`config.mk`:
```
export PLATFORM = asap7
export DESIGN_NAME = byte_mem_arbiter
export DESIGN_NICKNAME = d
export VERILOG_FILES = /design/src/rtl/byte_mem_arbiter.sv
export SDC_FILE = /design/constraint.sdc
export NUM_CORES = 1
export LEC_CHECK = 0
export BUFFER_PORTS_ARGS = -buffer_cell BUFx2_ASAP7_75t_R
export CORE_ASPECT_RATIO = 0.8
export CORE_MARGIN = 2
export CORE_UTILIZATION = 45
export CORNER = TC
export DETAILED_ROUTE_END_ITERATION = 10
export GPL_TIMING_DRIVEN = 0
export PLACE_DENSITY = 0.69
export SLEW_MARGIN = 20
export SYNTH_ARGS = -nofsm -noshare
export SYNTH_HDL_FRONTEND = slang
export SYNTH_SLANG_ARGS = --single-unit
```
`constraint.sdc`:
```
# times in ps, capacitances in fF
create_clock -name clk -period 750 [get_ports clk]
set_clock_uncertainty 10 [all_clocks]
set_input_delay 37.5 -clock clk [delete_from_list [all_inputs] [get_ports clk]]
set_output_delay 37.5 -clock clk [all_outputs]
set_load 1 [all_outputs]
```
`src/rtl/byte_mem_arbiter.sv`:
```
// rtl/byte_mem_arbiter.sv - round-robin arbiter and sequencer for a shared 4-byte register bank
// Grants one of four single-byte requesters at a time; one transaction every three cycles.

module byte_mux (
  input  logic [1:0] sel,
  input  logic [7:0] d0,
  input  logic [7:0] d1,
  input  logic [7:0] d2,
  input  logic [7:0] d3,
  output logic [7:0] y
);
  always_comb begin
    y = d0;
    case (sel)
      2'd0: y = d0;
      2'd1: y = d1;
      2'd2: y = d2;
      2'd3: y = d3;
      default: y = d0;
    endcase
  end
endmodule

module byte_mem_arbiter #(
  parameter logic [7:0] RESET_VAL = 8'h00
) (
  input  logic        clk,
  input  logic        rst_n,
  input  logic [3:0]  req,
  input  logic [3:0]  we,
  input  logic [7:0]  addr,
  input  logic [31:0] wdata,
  output logic [3:0]  ack,
  output logic [7:0]  rdata,
  output logic [1:0]  gnt_id,
  output logic        busy,
  output logic [7:0]  mem0,
  output logic [7:0]  mem1,
  output logic [7:0]  mem2,
  output logic [7:0]  mem3
);
  typedef enum logic [1:0] {
    S_IDLE   = 2'd0,
    S_ACCESS = 2'd1,
    S_DONE   = 2'd2
  } state_t;

  state_t      r_state;
  logic [1:0]  r_ptr;
  logic [1:0]  r_gnt;
  logic        r_we;
  logic [1:0]  r_addr;
  logic [7:0]  r_wdata;
  logic [3:0]  r_ack;
  logic [7:0]  r_rdata;
  logic [7:0]  r_mem0;
  logic [7:0]  r_mem1;
  logic [7:0]  r_mem2;
  logic [7:0]  r_mem3;

  logic        w_win_valid;
  logic [1:0]  w_win;
  logic [1:0]  w_idx;
  logic [7:0]  w_mux_y;

  // Scan from ptr upward; the first pending requester wins.
  always_comb begin
    w_win_valid = 1'b0;
    w_win       = r_ptr;
    w_idx       = r_ptr;
    for (int k = 0; k < 4; k++) begin
      w_idx = r_ptr + 2'(k);
      if (!w_win_valid && req[w_idx]) begin
        w_win_valid = 1'b1;
        w_win       = w_idx;
      end
    end
  end

  byte_mux u_mux (
    .sel (r_addr),
    .d0  (r_mem0),
    .d1  (r_mem1),
    .d2  (r_mem2),
    .d3  (r_mem3),
    .y   (w_mux_y)
  );

  always_ff @(posedge clk or negedge rst_n) begin
    if (!rst_n) begin
      r_state <= S_IDLE;
      r_ptr   <= 2'd0;
      r_gnt   <= 2'd0;
      r_we    <= 1'b0;
      r_addr  <= 2'd0;
      r_wdata <= 8'h00;
      r_ack   <= 4'b0000;
      r_rdata <= 8'h00;
      r_mem0  <= RESET_VAL;
      r_mem1  <= RESET_VAL;
      r_mem2  <= RESET_VAL;
      r_mem3  <= RESET_VAL;
    end else begin
      case (r_state)
        S_IDLE: begin
          if (w_win_valid) begin
            r_gnt   <= w_win;
            r_we    <= we[w_win];
            r_addr  <= addr[{w_win, 1'b0} +: 2];
            r_wdata <= wdata[{w_win, 3'b000} +: 8];
            r_state <= S_ACCESS;
          end
        end
        S_ACCESS: begin
          // Only the latched copy is used, so the requester may change its inputs now.
          if (r_we) begin
            case (r_addr)
              2'd0: r_mem0 <= r_wdata;
              2'd1: r_mem1 <= r_wdata;
              2'd2: r_mem2 <= r_wdata;
              2'd3: r_mem3 <= r_wdata;
              default: r_mem0 <= r_wdata;
            endcase
            r_rdata <= r_wdata;
          end else begin
            r_rdata <= w_mux_y;
          end
          r_ack   <= 4'b0001 << r_gnt;
          r_state <= S_DONE;
        end
        S_DONE: begin
          r_ack   <= 4'b0000;
          r_ptr   <= r_gnt + 2'd1;
          r_state <= S_IDLE;
        end
        default: r_state <= S_IDLE;
      endcase
    end
  end

  assign ack    = r_ack;
  assign rdata  = r_rdata;
  assign gnt_id = r_gnt;
  assign busy   = (r_state != S_IDLE);
  assign mem0   = r_mem0;
  assign mem1   = r_mem1;
  assign mem2   = r_mem2;
  assign mem3   = r_mem3;
endmodule

```
`asap7_excerpts/config.mk`:
```
# Excerpt of asap7/config.mk
# The design's config.mk overrides what is set with ?=.
export DONT_USE_CELLS          = *x1p*_ASAP7* *xp*_ASAP7*
export DONT_USE_CELLS          += SDF* ICG*
export IO_PLACER_H             ?= M4
export IO_PLACER_V             ?= M5
export MIN_ROUTING_LAYER       ?= M2
export MIN_CLK_ROUTING_LAYER   ?= M4
export MAX_ROUTING_LAYER       ?= M7
```
`asap7_excerpts/tech.lef`:
```
# Excerpt of asap7/lef/asap7_tech_1x_201209.lef
LAYER M2
  TYPE ROUTING ;
  DIRECTION HORIZONTAL ;
  WIDTH 0.018 ;
  PITCH 0.045 0.036 ;
END M2
LAYER M3
  TYPE ROUTING ;
  DIRECTION VERTICAL ;
  PITCH 0.036 ;
  WIDTH 0.018 ;
END M3
LAYER M4
  TYPE ROUTING ;
  DIRECTION HORIZONTAL ;
  PITCH 0.048 ;
  WIDTH 0.024 ;
END M4
LAYER M5
  TYPE ROUTING ;
  DIRECTION VERTICAL ;
  PITCH 0.048 ;
  WIDTH 0.024 ;
END M5
LAYER M6
  TYPE ROUTING ;
  DIRECTION HORIZONTAL ;
  PITCH 0.064 ;
  WIDTH 0.032 ;
END M6
LAYER M7
  TYPE ROUTING ;
  DIRECTION VERTICAL ;
  PITCH 0.064 ;
  WIDTH 0.032 ;
  TYPE ROUTING ;
  DIRECTION VERTICAL ;
END M7
# Excerpt of asap7/lef/asap7sc7p5t_28_R_1x_220121a.lef
SITE asap7sc7p5t
  CLASS CORE ;
  SIZE 0.054 BY 0.270 ;
END asap7sc7p5t
```
`asap7_excerpts/setRC.tcl`:
```
# Excerpt of asap7/setRC.tcl
# Resistance in kohm and capacitance in fF, per um of wire. Final timing uses extracted values instead.
set_layer_rc -layer M2 -resistance 4.62311E-02 -capacitance 1.84542E-01
set_layer_rc -layer M3 -resistance 3.63251E-02 -capacitance 1.53955E-01
set_layer_rc -layer M4 -resistance 2.03083E-02 -capacitance 1.89434E-01
set_layer_rc -layer M5 -resistance 1.93005E-02 -capacitance 1.71593E-01
set_layer_rc -layer M6 -resistance 1.18619E-02 -capacitance 1.76146E-01
set_layer_rc -layer M7 -resistance 1.25311E-02 -capacitance 1.47030E-01
set_wire_rc -signal -resistance 3.23151E-02 -capacitance 1.73323E-01
set_wire_rc -clock -resistance 5.13971E-02 -capacitance 1.44549E-01
```
`asap7_excerpts/cells.lib`:
```
/* An excerpt, not the whole library; the values are those that the flow read. Cells: for some kinds
   of gate, the type with the most instances after synthesis of run 1. Some cells of the worst setup
   path after layout of run 1 are included. Delay tables are given for some arcs of that path, cut
   to the rows and columns near its slews and loads. Where several tables fit an arc's edges, the
   slowest sets its delay; tables that set no delay on this path are left out. Units and nominal
   conditions, the same in each file, are given once. Everything else is left out. */
/* asap7/lib/NLDM/asap7sc7p5t_AO_RVT_TT_nldm_211120.lib.gz */
library (asap7sc7p5t_AO_RVT_TT_nldm_211120) {
  delay_model : table_lookup;
  capacitive_load_unit (1,ff);
  leakage_power_unit : "1pW";
  time_unit : "1ps";
  voltage_unit : "1V";
  input_threshold_pct_fall : 50;
  input_threshold_pct_rise : 50;
  nom_temperature : 25;
  nom_voltage : 0.7;
  output_threshold_pct_fall : 50;
  output_threshold_pct_rise : 50;
  slew_lower_threshold_pct_fall : 10;
  slew_lower_threshold_pct_rise : 10;
  slew_upper_threshold_pct_fall : 90;
  slew_upper_threshold_pct_rise : 90;
  operating_conditions (PVT_0P7V_25C) {
    process : 1;
    temperature : 25;
    voltage : 0.7;
  }
  lu_table_template (delay_template_7x7_x1) {
    variable_1 : input_net_transition;
    variable_2 : total_output_net_capacitance;
  }
  cell (AO221x2_ASAP7_75t_R) {
    area : 0.16038;
    pin (Y) {
      direction : output;
      function : "(A1 * A2) + (B1 * B2) + (C)";
      timing () {
        related_pin : "C";
        timing_sense : positive_unate;
        timing_type : combinational;
        when : "(A1 * !A2 * B1 * !B2)";
        cell_fall (delay_template_7x7_x1) {
          index_1 ("10, 20");
          index_2 ("2.88, 5.76");
          values ( \
            "41.3602, 47.9695", \
            "43.8206, 50.47" \
          );
        }
      }
    }
    pin (A1) {
      direction : input;
      capacitance : 0.47135;
    }
    pin (A2) {
      direction : input;
      capacitance : 0.437134;
    }
    pin (B1) {
      direction : input;
      capacitance : 0.517559;
    }
    pin (B2) {
      direction : input;
      capacitance : 0.484716;
    }
    pin (C) {
      direction : input;
      capacitance : 0.481283;
    }
  }
  cell (AOI211x1_ASAP7_75t_R) {
    area : 0.17496;
    pin (Y) {
      direction : output;
      function : "(!A1 * !B * !C) + (!A2 * !B * !C)";
      timing () {
        related_pin : "A2";
        timing_sense : negative_unate;
        timing_type : combinational;
        cell_rise (delay_template_7x7_x1) {
          index_1 ("5, 10, 20");
          index_2 ("0.72, 1.44");
          values ( \
            "13.2677, 17.5297", \
            "14.4455, 18.7541", \
            "16.4811, 20.8567" \
          );
        }
      }
    }
    pin (A1) {
      direction : input;
      capacitance : 0.821352;
    }
    pin (A2) {
      direction : input;
      capacitance : 0.905058;
    }
    pin (B) {
      direction : input;
      capacitance : 0.880672;
    }
    pin (C) {
      direction : input;
      capacitance : 0.96419;
    }
  }
}
/* asap7/lib/NLDM/asap7sc7p5t_INVBUF_RVT_TT_nldm_220122.lib.gz */
library (asap7sc7p5t_INVBUF_RVT_TT_nldm_211120) {
  lu_table_template (delay_template_7x7_x1) {
    variable_1 : input_net_transition;
    variable_2 : total_output_net_capacitance;
  }
  cell (BUFx2_ASAP7_75t_R) {
    area : 0.0729;
    pin (Y) {
      direction : output;
      function : "A";
      timing () {
        related_pin : "A";
        timing_sense : positive_unate;
        timing_type : combinational;
        cell_rise (delay_template_7x7_x1) {
          index_1 ("5, 10, 20");
          index_2 ("1.44, 2.88");
          values ( \
            "17.1391, 20.4947", \
            "18.9382, 22.2233", \
            "22.2077, 25.515" \
          );
        }
      }
    }
    pin (A) {
      direction : input;
      capacitance : 0.534279;
    }
  }
  cell (BUFx6f_ASAP7_75t_R) {
    area : 0.1458;
    pin (Y) {
      direction : output;
      function : "A";
      timing () {
        related_pin : "A";
        timing_sense : positive_unate;
        timing_type : combinational;
        cell_fall (delay_template_7x7_x1) {
          index_1 ("10, 20, 40");
          index_2 ("2.88, 5.76, 11.52");
          values ( \
            "17.6858, 19.9362, 23.7036", \
            "21.2604, 23.4789, 27.2467", \
            "27.2737, 29.6023, 33.501" \
          );
        }
      }
    }
    pin (A) {
      direction : input;
      capacitance : 1.20287;
    }
  }
  cell (INVx1_ASAP7_75t_R) {
    area : 0.04374;
    leakage_power () {
      value : 51.1588;
    }
    pin (Y) {
      direction : output;
      function : "!A";
      timing () {
        related_pin : "A";
        timing_sense : negative_unate;
        timing_type : combinational;
        cell_fall (delay_template_7x7_x1) {
          index_1 ("40, 80, 160");
          index_2 ("2.88, 5.76, 11.52");
          values ( \
            "24.5832, 35.049, 53.655", \
            "33.1966, 47.1425, 68.0362", \
            "44.3655, 63.7283, 92.1292" \
          );
        }
      }
    }
    pin (A) {
      direction : input;
      capacitance : 0.619928;
    }
  }
}
/* asap7/lib/NLDM/asap7sc7p5t_OA_RVT_TT_nldm_211120.lib.gz */
library (asap7sc7p5t_OA_RVT_TT_nldm_211120) {
  lu_table_template (delay_template_7x7_x1) {
    variable_1 : input_net_transition;
    variable_2 : total_output_net_capacitance;
  }
  cell (OA21x2_ASAP7_75t_R) {
    area : 0.10206;
    leakage_power () {
      value : 177.822;
    }
    pin (Y) {
      direction : output;
      function : "(A1 * B) + (A2 * B)";
      timing () {
        related_pin : "A2";
        timing_sense : positive_unate;
        timing_type : combinational;
        cell_fall (delay_template_7x7_x1) {
          index_1 ("10, 20, 40");
          index_2 ("1.44, 2.88, 5.76");
          values ( \
            "25.1128, 28.5773, 34.3032", \
            "28.2634, 31.7266, 37.4671", \
            "34.282, 37.7652, 43.53" \
          );
        }
      }
    }
    pin (A1) {
      direction : input;
      capacitance : 0.554684;
    }
    pin (A2) {
      direction : input;
      capacitance : 0.584891;
    }
    pin (B) {
      direction : input;
      capacitance : 0.572654;
    }
  }
}
/* asap7/lib/NLDM/asap7sc7p5t_SEQ_RVT_TT_nldm_220123.lib */
library (asap7sc7p5t_SEQ_RVT_TT_nldm_220123) {
  lu_table_template (delay_template_7x7) {
    variable_1 : input_net_transition;
    variable_2 : total_output_net_capacitance;
  }
  cell (DFFASRHQNx1_ASAP7_75t_R) {
    area : 0.37908;
    leakage_power () {
      value : 288.555;
    }
    pin (QN) {
      direction : output;
      function : "IQN";
      timing () {
        related_pin : "CLK";
        timing_sense : non_unate;
        timing_type : rising_edge;
        cell_rise (delay_template_7x7) {
          index_1 ("10, 20, 40");
          index_2 ("2.88, 5.76, 11.52");
          values ( \
            "66.7304, 80.8384, 105.117", \
            "70.0939, 84.197, 108.496", \
            "75.668, 89.7751, 114.05" \
          );
        }
      }
    }
    pin (CLK) {
      direction : input;
      capacitance : 0.462899;
    }
    pin (D) {
      direction : input;
      capacitance : 0.561679;
    }
    pin (RESETN) {
      direction : input;
      capacitance : 0.73979;
    }
    pin (SETN) {
      direction : input;
      capacitance : 1.07945;
    }
    ff (IQN,IQNN) {
      clear : "!SETN";
      clocked_on : "CLK";
      next_state : "!D";
      preset : "!RESETN";
    }
  }
}
/* asap7/lib/NLDM/asap7sc7p5t_SIMPLE_RVT_TT_nldm_211120.lib.gz */
library (asap7sc7p5t_SIMPLE_RVT_TT_nldm_211120) {
  cell (NAND2x1_ASAP7_75t_R) {
    area : 0.08748;
    leakage_power () {
      value : 91.2355;
    }
    pin (Y) {
      direction : output;
      function : "(!A) + (!B)";
    }
    pin (A) {
      direction : input;
      capacitance : 0.990183;
    }
    pin (B) {
      direction : input;
      capacitance : 0.990331;
    }
  }
  cell (OR3x1_ASAP7_75t_R) {
    area : 0.08748;
    leakage_power () {
      value : 98.7865;
    }
    pin (Y) {
      direction : output;
      function : "(A) + (B) + (C)";
    }
    pin (A) {
      direction : input;
      capacitance : 0.591509;
    }
    pin (B) {
      direction : input;
      capacitance : 0.553062;
    }
    pin (C) {
      direction : input;
      capacitance : 0.553348;
    }
  }
}
```
# After elaboration in Yosys (flattened, before gate mapping)
# Cells that the tools add are included.
# word_totals
ff_bits	61
elab_cells	67
input_bits	50
output_inout_bits	47
# op_classes
n_lt_le_gt_ge	5
reduce_logical	15
n_shift	3
n_addsub	4
n_eq_ne	6
mux	22
# ops
op	count
8-bit one-hot mux with 4 select lines	1
32-bit by 6-bit indexed part select with 8-bit output	1
2-bit by 3-bit < comparator with 1-bit output (second input constant)	5
3-bit AND reduction	4
1-bit binary-select mux with 2-bit select	5
1-bit two-way mux	9
2-bit two-way mux	4
8-bit two-way mux	1
4-bit one-hot mux with 2 select lines	1
8-bit by 4-bit indexed part select with 2-bit output	1
2-bit equality test (second input constant)	3
2-bit by 1-bit adder with 2-bit output (second input constant)	2
2-bit adder (second input constant)	2
2-bit by 1-bit equality test with 1-bit output (second input constant)	2
2-bit zero test	2
2-bit one-hot mux with 2 select lines	1
2-bit nonzero test	2
1-bit by 2-bit left shift with 4-bit output (first input constant)	1
1-bit logical AND	3
1-bit zero test	3
2-bit inequality test (second input constant)	1
2-bit AND reduction	1

# Depth between registers and ports, before layout
# Gate-level depths: netlist of run 1.
# depth
ltp_word	14
ltp_mapped	8
ltp_nobuf	6

# Cells and area by module
# A second synthesis of run 1 with hierarchy kept.
# hier_totals
cells_unflattened	415
hier_area_um2	57.533
# by_module_without_submodules
mod	area_each_um2	n_inst	seq_area_each_um2	cells_per_inst
byte_mem_arbiter	51.992	1	23.124	355
byte_mux	5.540	1	0.000	60

# Least setup slack after synthesis of run 1
# Ideal clock, no wire load.
# synth_timing
path_kind	reg-to-reg
start	register r_we
end	register r_mem3[0] (netlist: mem3[0])
n_path_buf	3
period_less_slack_ps	275.6
setup_ps	18.8
t_required_ps	721.2
t_arrival_ps	246.8
stages_incl_launch_ff	8
path_slack_ps	474.4
cell_sequence	DFFASRHQNx1 -> BUFx3 -> INVx1 -> AND3x1 -> AND3x1 -> BUFx3 -> BUFx3 -> OA21x2
# synth_between
elab_chain_len	1
# synth_rtl
item	line_no	source
start: declaration	51	logic r_we;
start signal: assignment	108	r_we <= we[w_win];
3-bit AND reduction (no source line)	-	
end signal: assignment	121	2'd3: r_mem3 <= r_wdata;
end: declaration	59	logic [7:0] r_mem3;
# Every way passes these cells.
# A chain may end at the register's enable or synchronous reset.

# Worst setup path in the final report of run 1
# layout_timing
start	register r_ptr[1]
end	register r_addr[0]
# layout_between
elab_chain_len	13
word_cells_on_any_way	26
cone_classes	3 x add/sub; 1 x shift; 15 x mux; 7 x reduce/logical
# layout_rtl
item	line_no	source
start: declaration	49	logic [1:0] r_ptr;
start signal: assignment	133	r_ptr <= r_gnt + 2'd1;
parallel branches: the longest is 13 deep, another holds 2-bit by 1-bit adder with 2-bit output	-	
end signal: assignment	109	r_addr <= addr[{w_win, 1'b0} +: 2];
end: declaration	52	logic [1:0] r_addr;
# Several ways; the timed one is not identified. The select of a mux whose other input is x is not followed.

# The excerpt's cells in the synthesized netlist of run 1
# synth_cell_usage
lib_cell	count	area_um2
OA21x2	62	6.328
DFFASRHQNx1	61	23.124
INVx1	60	2.624
NAND2x1	35	3.062
OR3x1	25	2.187
BUFx2	15	1.094
AO221x2	5	0.802
BUFx6f	4	0.583
AOI211x1	1	0.175
types not in the excerpt (24)	124	15.061
all cells	392	55.040

# Cell delays on the worst setup path of the routed design of run 1
# Loads are pin plus wire capacitance. Wire resistance can move a delay away from a plain table lookup.
# layout_path_start
path_kind	reg-to-reg
launch_clk_at_ps	60.0
# layout_path_arcs
lib_cell	pins	edges	input_wire_delay_ps	input_slew_ps	fanout	load_cap_fF	cell_delay_ps
DFFASRHQNx1	CLK -> QN	rise -> rise	0.0	19.1	5	4.37	76.6
INVx1	A -> Y	rise -> fall	1.1	54.1	6	3.89	31.6
AO32x1	A1 -> Y	fall -> fall	0.2	38.9	2	1.72	39.3
AO221x2	C -> Y	fall -> fall	0.1	18.7	6	4.64	47.4
BUFx6f	A -> Y	fall -> fall	0.1	27.1	10	7.18	26.3
OA21x2	A2 -> Y	fall -> fall	0.5	13.9	1	0.95	25.1
AOI211x1	A2 -> Y	fall -> rise	0.1	9.5	1	0.56	13.4
BUFx2	A -> Y	rise -> rise	0.0	19.4	1	0.60	20.1
# layout_path_end
t_arrival_ps	341.9
t_required_ps	783.4
path_slack_ps	441.5

==> results of run 1 <==
[power by group through the flow]
stage / Combinational [W] / Clock, W / Sequential [W]
6_report: 0.000393 / 0.0000735 / 0.000198
4_1_cts: 0.000396 / 0.0000745 / 0.000198
3_3_place_gp: 0.000389 / 0 / 0.000201
2_1_floorplan: 0.000304 / 0 / 0.000197
5_1_grt: 0.000415 / 0.0000777 / 0.000201
3_5_place_dp: 0.000394 / 0 / 0.000201
[cells in the final DEF (no fill, tap or decap)]
| cell | netlist | layout |
|---|---|---|
| BUFx2 | 15 | 119 |
| OA21x2 | 62 | 62 |
| DFFASRHQNx1 | 61 | 61 |
| TIEHIx1 | 1 | 61 |
| INVx1 | 60 | 60 |
| NAND2x1 | 35 | 35 |
| OR3x1 | 25 | 25 |
| OA211x2 | 17 | 17 |
| AO221x1 | 17 | 17 |
| AND2x2 | 14 | 14 |
| BUFx3 | 12 | 12 |
| AO21x1 | 12 | 12 |
| AO31x2 | 12 | 12 |
| NOR2x1 | 9 | 9 |
| BUFx4 | 0 | 9 |
| AOI21x1 | 6 | 6 |
| AO221x2 | 5 | 5 |
| BUFx6f | 4 | 4 |
| AND3x1 | 4 | 4 |
| OAI22x1 | 3 | 3 |
| OR2x2 | 2 | 2 |
| AOI22x1 | 2 | 2 |
| OAI21x1 | 2 | 2 |
| OA22x2 | 2 | 2 |
| BUFx8 | 0 | 2 |
| BUFx16f | 0 | 2 |
| INVx2 | 1 | 1 |
| AO22x1 | 1 | 1 |
| AO32x1 | 1 | 1 |
| OR4x2 | 1 | 1 |
| NAND3x1 | 1 | 1 |
| AOI221x1 | 1 | 1 |
| AOI211x1 | 1 | 1 |
| NAND2x2 | 1 | 1 |
| INVx3 | 1 | 1 |
| XOR2x2 | 1 | 1 |
| BUFx10 | 0 | 1 |
[flip-flops by register name, summed over array words and instances, names as in the netlist]
| name | cells |
|---|---|
| mem3 | 8 |
| rdata | 8 |
| r_state | 2 |
| mem1 | 8 |
| mem0 | 8 |
| r_ptr | 2 |
| r_addr | 2 |
| r_we | 1 |
| gnt_id | 2 |
| ack | 4 |
| r_wdata | 8 |
| mem2 | 8 |
[per-stage QoR]
stage,setup WS [ps],area [µm²]
final,441.5,69.46
after global routing,429.3,69.46
after CTS,441.0,69.39
after global placement,446.0,66.69
after floorplan,474.4,57.66
after detailed placement,446.4,67.33
[cell usage after synthesis]
master and number:
AND2x2 14, AND3x1 4, AO21x1 12, AO221x1 17, AO221x2 5, AO22x1 1, AO31x2 12, AO32x1 1
AOI211x1 1, AOI21x1 6, AOI221x1 1, AOI22x1 2, BUFx2 15, BUFx3 12, BUFx6f 4, DFFASRHQNx1 61
INVx1 60, INVx2 1, INVx3 1, NAND2x1 35, NAND2x2 1, NAND3x1 1, NOR2x1 9, OA211x2 17
OA21x2 62, OA22x2 2, OAI21x1 2, OAI22x1 3, OR2x2 2, OR3x1 25, OR4x2 1, TIEHIx1 1
XOR2x2 1
[metal layers]
| metal | vias to the layer above | share of wire (%) | global-route usage (%) | wire, µm |
|---|---|---|---|---|
| M1 | 1632 | - | - | - |
| M2 | 2360 | 36 | 15.31 | 487 |
| M3 | 312 | 47 | 14.02 | 627 |
| M4 | 43 | 14 | 4.572 | 192 |
| M5 | 0 | 2.6 | 1.602 | 35 |
| M6 | 0 | 0 | 0 | 0 |
| M7 | - | 0 | 0 | 0 |
[critical path, delay by kind of cell, from the launching register on]
family / cells / cell delay (ps)
flip-flops: 1 / 77
AO/OA/AOI/OAI: 4 / 125
buffers and inverters: 3 / 78
[cell families after synthesis]
| group | share of synthesized area [%] |
|---|---|
| AO/OA/AOI/OAI | 32.74 |
| buffers and inverters | 9.960 |
| XOR/XNOR | 0.2914 |
| AND/OR/NAND/NOR | 14.91 |
| flip-flops | 42.01 |
| other | 0.07947 |
[area by class of cell]
class,count,area (µm²),share of cell area (%)
Sequential cell,61,23.12,33.29
Multi-Input combinational cell,237,26.39,37.99
Inverter,62,2.756,3.967
Buffer,31,2.726,3.925
Clock buffer,16,1.764,2.540
Tie cell,61,2.668,3.841
Timing Repair Buffer,102,7.932,11.42
Tap cell,72,2.100,3.023
[worst max path at each step]
| stage | from | to | depth (start not counted) |
|---|---|---|---|
| 6_report | r_ptr[1] | r_addr[0] | 7 |
| 5_1_grt | r_ptr[1] | r_addr[0] | 7 |
| 3_5_place_dp | r_we | mem3[5] | 7 |
| 2_1_floorplan | r_we | mem3[0] | 7 |
| 4_1_cts | r_ptr[1] | r_addr[0] | 7 |
| 3_3_place_gp | r_we | mem3[4] | 7 |
[repair_timing]
action                                 CTS  global route
gates resized for setup                  0             0
endpoints found under the hold margin   13             6
hold buffers                             4             1
==> flow_summary.json, run 1 <==
{
  "hold_violations": 0,
  "fillers": 684,
  "cts_tree": "built",
  "whs_ps": 10.24,
  "p_switching_w": 0.0002589,
  "hp-start": "addr[0]",
  "grt_pass1_wl_um": 2114,
  "swShare_pct": 38.96,
  "io_pins": 97,
  "drtPass1Iterations": 4,
  "min_path_cells": 4,
  "dieArea_um2": 227.3,
  "worstPathCellList": "INVx1 > AO32x1 > AO221x2 > BUFx6f > OA21x2 > AOI211x1 > BUFx2",
  "status": "finished clean",
  "clockBufferDepth": 2,
  "crit_arrival_ps": 342,
  "finalPower_w": 0.0006644,
  "syn_to_final_growth_pct": 26.20,
  "grt_max_degree": 26,
  "cpMaxStageDelayCell": "DFFASRHQNx1",
  "setup_viol": 0,
  "cts_made_buffers": 9,
  "drtIter0Drc": 119,
  "p_comb_share_pct": 59.1,
  "cts_setup_buffers": 0,
  "dp_cells": 621,
  "drc_errors": 0,
  "globalRouteOverflowTotal": 0,
  "hpwl_um": 1085,
  "drive_gt1_share_pct": 47.02,
  "wirelength_um": 1342,
  "drv_slew": 0,
  "power_frac_clock_pct": 11.1,
  "p_leak_nw": 46.77,
  "path_max_fanout": 10,
  "synth_cells": 392,
  "dieWidth_um": 16.36,
  "ys_ff_latch": 61,
  "avgSynthCellArea_um2": 0.1404,
  "r2r_start": "r_ptr[1]",
  "wire_per_inst_um": 2.090,
  "crit_type": "reg2reg",
  "ys_warn_count": 1,
  "hp-class": "in2reg",
  "cts-root-buf": "BUFx4",
  "track_usage_pct": 7.235,
  "cts.sinks": 61,
  "routed_via_density": 6.771,
  "final_cells": 642,
  "synth.area.top_cells": "DFFASRHQNx1 (42%), OA21x2 (11%), NAND2x1 (5.6%), AO31x2 (5.1%), INVx1 (4.8%)",
  "critPathRequiredTime_ps": 783,
  "worstMarginPinSlew_ps": 85.60,
  "slew_headroom_pct": 73.25,
  "min_period_ps": 308.5,
  "dieHeight_um": 13.89,
  "rsz0062_at_grt": "no",
  "powerDensity_nw_per_um2": 9565,
  "vias": 4347,
  "whs_endpoint": "r_addr[0]",
  "rows": 36,
  "grt_pass1_vias": 3992,
  "reg2reg_depth": 7,
  "ir_drop_mv": 1.974,
  "place_congestion": 0.5531,
  "post-route-period-util_pct": 41.13,
  "core_um2": 119.7,
  "maxCapViolCount": 0,
  "htree_levels": 3,
  "diodes": 0,
  "crit_path_max_incr_delay_ps": 77,
  "synth_top_area_share_pct": 42.01,
  "synth_top_cell_by_area": "DFFASRHQNx1",
  "nets": 615,
  "rrSetupSlack_ps": 442,
  "timing.rr.end": "r_addr[0]",
  "antenna_left": 0,
  "fmax_mhz": 3242,
  "yosysUniqueCellTypes": 33,
  "p_seq_share_pct": 29.8,
  "clk_pin_slew_ps": 19,
  "clkLatencyLatePin_ps": 61,
  "ys_seq_area_share_pct": 42.01,
  "internal-power_w": 0.0004055,
  "final_util_pct": 58.04,
  "tns_ps": 0,
  "netlist_area_um2": 55.04,
  "numPortBuffers": 95,
  "initial_core_util_pct": 45.99,
  "worst_setup_path_end_kind": "register",
  "crit_path_start_kind": "register"
}
(Power assumes the default switching activity.)
==> run 2: changes to the inputs <==
--- a/config.mk
+++ b/config.mk
@@ -12,7 +12,7 @@
 export CORNER = TC
 export DETAILED_ROUTE_END_ITERATION = 10
 export GPL_TIMING_DRIVEN = 0
-export PLACE_DENSITY = 0.69
+export PLACE_DENSITY = 0.72
 export SLEW_MARGIN = 20
 export SYNTH_ARGS = -nofsm -noshare
 export SYNTH_HDL_FRONTEND = slang
==> constraint.sdc (replaced) <==
# times in ps, capacitances in fF
create_clock -name clk -period 280 [get_ports clk]
set_clock_uncertainty 10 [all_clocks]
set_input_delay 14 -clock clk [delete_from_list [all_inputs] [get_ports clk]]
set_output_delay 14 -clock clk [all_outputs]
set_load 1 [all_outputs]
==> flow_summary.json, run 2 (synthesis results as in run 1) <==
{
  "maxCapViolCount": 0,
  "syn_to_final_growth_pct": 33.51,
  "routed_via_density": 6.745,
  "status": "finished clean",
  "cpMaxStageDelayCell": "DFFASRHQNx1",
  "cts_tree": "built",
  "clkLatencyLatePin_ps": 62,
  "placed_area_um2": 67.36,
  "critPathTopFamily": "compound AO/OA/AOI/OAI gates",
  "antenna_left": 0,
  "critPathRequiredTime_ps": 327,
  "drive_gt1_share_pct": 52.36,
  "final_cell_area_um2": 73.48,
  "track_usage_pct": 7.696,
  "hp-class": "in2reg",
  "grt_pass1_wl_um": 2244,
  "ir_drop_mv": 5.711,
  "vias": 4634,
  "worstMarginPinSlew_ps": 63.12,
  "slew_headroom_pct": 80.27,
  "fillers": 629,
  "whs_endpoint": "r_addr[0]",
  "clk_pin_slew_ps": 21,
  "reg2reg_depth": 6,
  "crit_type": "reg2reg",
  "rsz0062_at_grt": "yes",
  "wirelength_um": 1424,
  "cts.sinks": 61,
  "r2r_start": "r_ptr[1]",
  "drtIter0Drc": 106,
  "numPortBuffers": 95,
  "dieHeight_um": 13.89,
  "final_common_cell": "BUFx2",
  "worst_setup_path_end_kind": "register",
  "hold_violations": 0,
  "initial_core_util_pct": 45.99,
  "drv_slew": 0,
  "powerDensity_nw_per_um2": 24930,
  "p_leak_nw": 51.13,
  "drtPass1Iterations": 4,
  "worstPathCellList": "INVx2 > AO32x1 > AO221x2 > BUFx6f > AO221x1 > AO31x2",
  "crit_path_start_kind": "register",
  "final_util_pct": 61.40,
  "rows": 36,
  "fin_ws_ps": 3.027,
  "place_congestion": 0.5787,
  "hpwl_um": 1093,
  "hp-start": "addr[4]",
  "drc_errors": 0,
  "final_cell_mix": "BUFx2 (157), OA21x2 (62), DFFASRHQNx1 (61), TIEHIx1 (61), INVx1 (56)",
  "fmax_mhz": 3610,
  "crit_buf_inv": 2,
  "core_um2": 119.7,
  "grt_max_degree": 23,
  "path_max_fanout": 10,
  "cts_made_buffers": 9,
  "crit_path_max_incr_delay_ps": 72,
  "timing.rr.end": "r_wdata[7]",
  "nets": 660,
  "min_path_cells": 5,
  "globalRouteOverflowTotal": 0,
  "min_period_ps": 277.0,
  "clockBufferDepth": 2,
  "rrSetupSlack_ps": 3,
  "dieArea_um2": 227.3,
  "place_ws_ps": -36.31,
  "dieWidth_um": 16.36,
  "post-route-period-util_pct": 98.92,
  "cts-root-buf": "BUFx4",
  "setup_viol": 0,
  "io_pins": 97,
  "wire_per_inst_um": 2.073,
  "crit_arrival_ps": 324,
  "grt_pass1_vias": 4369,
  "htree_levels": 3,
  "diodes": 0
}
-- run 2: power breakdown --
group	internal (W)	switching, W	leakage, nW
clock network	0.000117	0.0000942	2.39
logic	0.000540	0.000551	37.9
registers	0.000456	0.0000731	10.8
-- run 2: worst register-to-register path, stage delays in order (launching register included) --
cell	delay, ps
DFFASRHQNx1	72
INVx2	19
AO32x1	35
AO221x2	50
BUFx6f	29
AO221x1	36
AO31x2	22
-- run 2: layout make-up --
type	count	area (µm²)	area share (%)
multi-input cells	237	26.64	36.25
flip-flops and latches	61	23.12	31.47
repair buffers	149	11.36	15.46
inverters	62	2.858	3.889
plain buffers	29	2.843	3.869
tie cells	61	2.668	3.631
well taps	72	2.100	2.857
clock buffers	14	1.750	2.381
clock inverters	2	0.1458	0.1984
-- run 2: routing by layer --
layer | vias to the layer above | global-route usage, % | wire, µm
M3 | 293 | 14.39 | 665
M2 | 2543 | 16.70 | 505
M6 | 0 | 0 | 0
M1 | 1722 | - | -
M7 | - | 0 | 0
M4 | 76 | 3.737 | 162
M5 | 0 | 3.097 | 90
-- run 2: through the flow --
| stage | TNS (ps) | instances | hold slack [ps] | power [W] |
|---|---|---|---|---|
| 3_3_place_gp | -534.6 | 619 | 37.10 | 0.001579 |
| 2_1_floorplan | 0 | 452 | -17.16 | 0.001343 |
| 6_report | 0 | 687 | 1.957 | 0.001832 |
| 3_5_place_dp | -577.4 | 622 | 10.58 | 0.001591 |
| 5_1_grt | -12.65 | 687 | 0.5061 | 0.001909 |
| 4_1_cts | 0 | 681 | 0.2880 | 0.001827 |
-- run 2: how the worst max path moves through the flow --
stage | from | endpoint | slack (ps) | cells after the start
CTS | r_state[1] | mem1[6] | 1 | 8
floorplan | r_we | mem3[0] | 4 | 7
global route | r_state[1] | mem2[6] | -4 | 8
detailed placement | r_we | mem3[1] | -36 | 7
finish | r_ptr[1] | r_wdata[7] | 3 | 6
global placement | r_we | mem3[5] | -35 | 7
-- run 2: what timing repair did --
item | CTS | global route
pin swaps | 1 | 2
setup buffers | 2 | 1
endpoints found under the hold margin | 37 | 5
resized for setup | 12 | 9
hold buffers | 42 | 6
setup endpoints to repair | 46 | 42
==> run 3: changes to the inputs <==
--- a/config.mk
+++ b/config.mk
@@ -5,6 +5,7 @@
 export SDC_FILE = /design/constraint.sdc
 export NUM_CORES = 1
 export LEC_CHECK = 0
+export ABC_AREA = 1
 export BUFFER_PORTS_ARGS = -buffer_cell BUFx2_ASAP7_75t_R
 export CORE_ASPECT_RATIO = 0.8
 export CORE_MARGIN = 2
@@ -12,7 +13,7 @@
 export CORNER = TC
 export DETAILED_ROUTE_END_ITERATION = 10
 export GPL_TIMING_DRIVEN = 0
-export PLACE_DENSITY = 0.72
+export PLACE_DENSITY = 0.71
 export SLEW_MARGIN = 20
 export SYNTH_ARGS = -nofsm -noshare
 export SYNTH_HDL_FRONTEND = slang
==> flow_summary.json, run 3 <==
{
  "diodes": 0,
  "critPathTopFamily": "simple AND/OR/NAND/NOR gates",
  "globalRouteOverflowTotal": 0,
  "cts_made_buffers": 9,
  "cts.sinks": 61,
  "wl_m2_um": 589,
  "maxCapViolCount": 0,
  "rows": 37,
  "htree_levels": 3,
  "fmax_mhz": 2671,
  "worstPathCellList": "BUFx6f > XNOR2x2 > BUFx6f > OAI21x1 > NAND2x1 > NAND3x1 > NOR2x2 > NOR2x2 > BUFx3 > OAI21x1 > NAND2x1 > OAI21x1 > OAI21x1",
  "crit_buf_inv": 3,
  "status": "complete, but fails checks",
  "antenna_left": 0,
  "ys_ff_latch": 61,
  "post-route-period-util_pct": 133.7,
  "drive_gt1_share_pct": 42.84,
  "place_congestion": 0.5545,
  "final_util_pct": 67.24,
  "synth.most_common_cell": "INVx1",
  "vias": 5370,
  "grt_pass1_wl_um": 2583,
  "dieArea_um2": 245.4,
  "wl_m4_um": 175,
  "cts_tree": "built",
  "hpwl_um": 1175,
  "nets": 806,
  "cts-root-buf": "BUFx4",
  "fin_ws_ps": -94.42,
  "ys_async_sr_fraction_pct": 100.0,
  "grt_pass1_vias": 4991,
  "cpMaxStageDelayCell": "DFFASRHQNx1",
  "crit_type": "reg2reg",
  "routed_via_density": 6.431,
  "track_usage_pct": 8.206,
  "synth.area.top_cells": "DFFASRHQNx1 (38%), OAI21x1 (11%), NOR2x1 (8.9%), AO21x1 (6.4%), INVx1 (5.7%)",
  "worstMarginPinSlew_ps": 88.77,
  "wire_per_inst_um": 2.011,
  "rsz0062_at_grt": "yes",
  "synth_commonest_cells": "INVx1 (79), NOR2x1 (62), DFFASRHQNx1 (61)",
  "hp-class": "in2reg",
  "drtPass1Iterations": 3,
  "crit_top_cell": "OAI21x1",
  "drtIter0Drc": 88,
  "violations": "negative setup slack",
  "dieWidth_um": 17.02,
  "synth_top_cell_by_area": "DFFASRHQNx1",
  "worst_setup_path_end_kind": "register",
  "syn_to_final_growth_pct": 42.61,
  "crit_arrival_ps": 408,
  "numPortBuffers": 96,
  "ys_seq_area_share_pct": 37.88,
  "avgSynthCellArea_um2": 0.1324,
  "clkLatencyLatePin_ps": 62,
  "grt_max_degree": 25,
  "initial_core_util_pct": 47.15,
  "crit_path_start_kind": "register",
  "min_period_ps": 374.4,
  "clockBufferDepth": 2,
  "slew_headroom_pct": 72.26,
  "netlist_area_um2": 61.05,
  "drv_slew": 0,
  "dr_wl_m3_um": 822,
  "ys_warn_count": 1,
  "crit_path_max_incr_delay_ps": 60,
  "io_pins": 97,
  "path_max_fanout": 6,
  "synth_cells": 461,
  "final_cell_mix": "BUFx2 (183), INVx1 (74), DFFASRHQNx1 (61), TIEHIx1 (61), OAI21x1 (59)",
  "yosys_most_used_dff": "DFFASRHQNx1",
  "drc_errors": 0,
  "final_common_cell": "BUFx2",
  "core_um2": 129.5,
  "yosysUniqueCellTypes": 32,
  "synth_top_area_share_pct": 37.88,
  "setup_viol": 14,
  "wirelength_um": 1679,
  "critPathRequiredTime_ps": 314,
  "hold_violations": 0,
  "dieHeight_um": 14.42,
  "clk_pin_slew_ps": 20
}
[run 3: area by class of cell]
| type | instances | area (µm²) |
|---|---|---|
| repair buffers | 227 | 18.20 |
| inverters | 81 | 3.762 |
| tie cells | 61 | 2.668 |
| well taps | 74 | 2.158 |
| flip-flops and latches | 61 | 23.12 |
| clock buffers | 16 | 1.837 |
| fillers | 669 | 42.41 |
| multi-input cells | 299 | 32.72 |
| plain buffers | 16 | 2.595 |
[run 3: worst paths after layout]
kind                       slack, ps          to     start  cells after the start
max                              -94  r_wdata[4]  r_ptr[0]                     13
min in group asynchronous         14     mem2[7]     rst_n                      5
max in group asynchronous        193     mem3[1]     rst_n                      7
min                                4  r_wdata[6]  wdata[6]                      6
min reg2reg                       57      ack[1]    ack[1]                      2
max reg2reg                      -94  r_wdata[4]  r_ptr[0]                     13
[run 3: through the flow]
stage	hold WS [ps]	TNS, ps	std cells	worst slack, ps	instance area, µm²
3_5_place_dp	22.19	-1854	693	-105.4	74.20
5_1_grt	2.778	-1329	835	-102.7	87.06
2_1_floorplan	-17.16	-1054	521	-82.79	64.52
4_1_cts	0.5725	-1164	819	-92.16	85.38
6_report	4.019	-1182	835	-94.42	87.06
3_3_place_gp	42.17	-1734	691	-104.9	73.67
[run 3: metal layers]
metal / global-route usage (%) / part of all wire [%] / vias to the layer above
M6: 0 / 0 / 0
M7: 0 / 0 / -
M1: - / - / 2021
M5: 2.933 / 5.5 / 0
M2: 18.12 / 35 / 2879
M3: 16.09 / 49 / 374
M4: 3.005 / 10 / 96
[run 3: cells by family after synthesis]
kind of cell / after synthesis / share of synthesized area, %
AOI/OAI and AO/OA: 158 / 28.16
and+or+nand+nor: 138 / 23.38
buffers and inverters: 100 / 9.721
DFF: 61 / 37.88
xor gates and xnor gates: 3 / 0.7882
other: 1 / 0.07165
[run 3: timing repair]
action | CTS | global route
pin swaps | 24 | 44
gates cloned | 4 | 1
gates resized for setup | 20 | 9
endpoints found under the hold margin | 48 | 2
hold buffers | 80 | 2
setup buffers | 26 | 16
setup endpoints to repair | 46 | 39
[run 3: worst reg2reg max path, delay by kind of cell (launching register included)]
kind,cells,stage delay (ps)
buffers and inverters,3,78
and+or+nand+nor,5,114
DFF,1,60
xor gates and xnor gates,1,47
AOI/OAI and AO/OA,4,47
Power of run 3 is left out: the tool's default activity adds up to more than one toggle a clock period on the data nets, which glitch-free logic cannot reach.
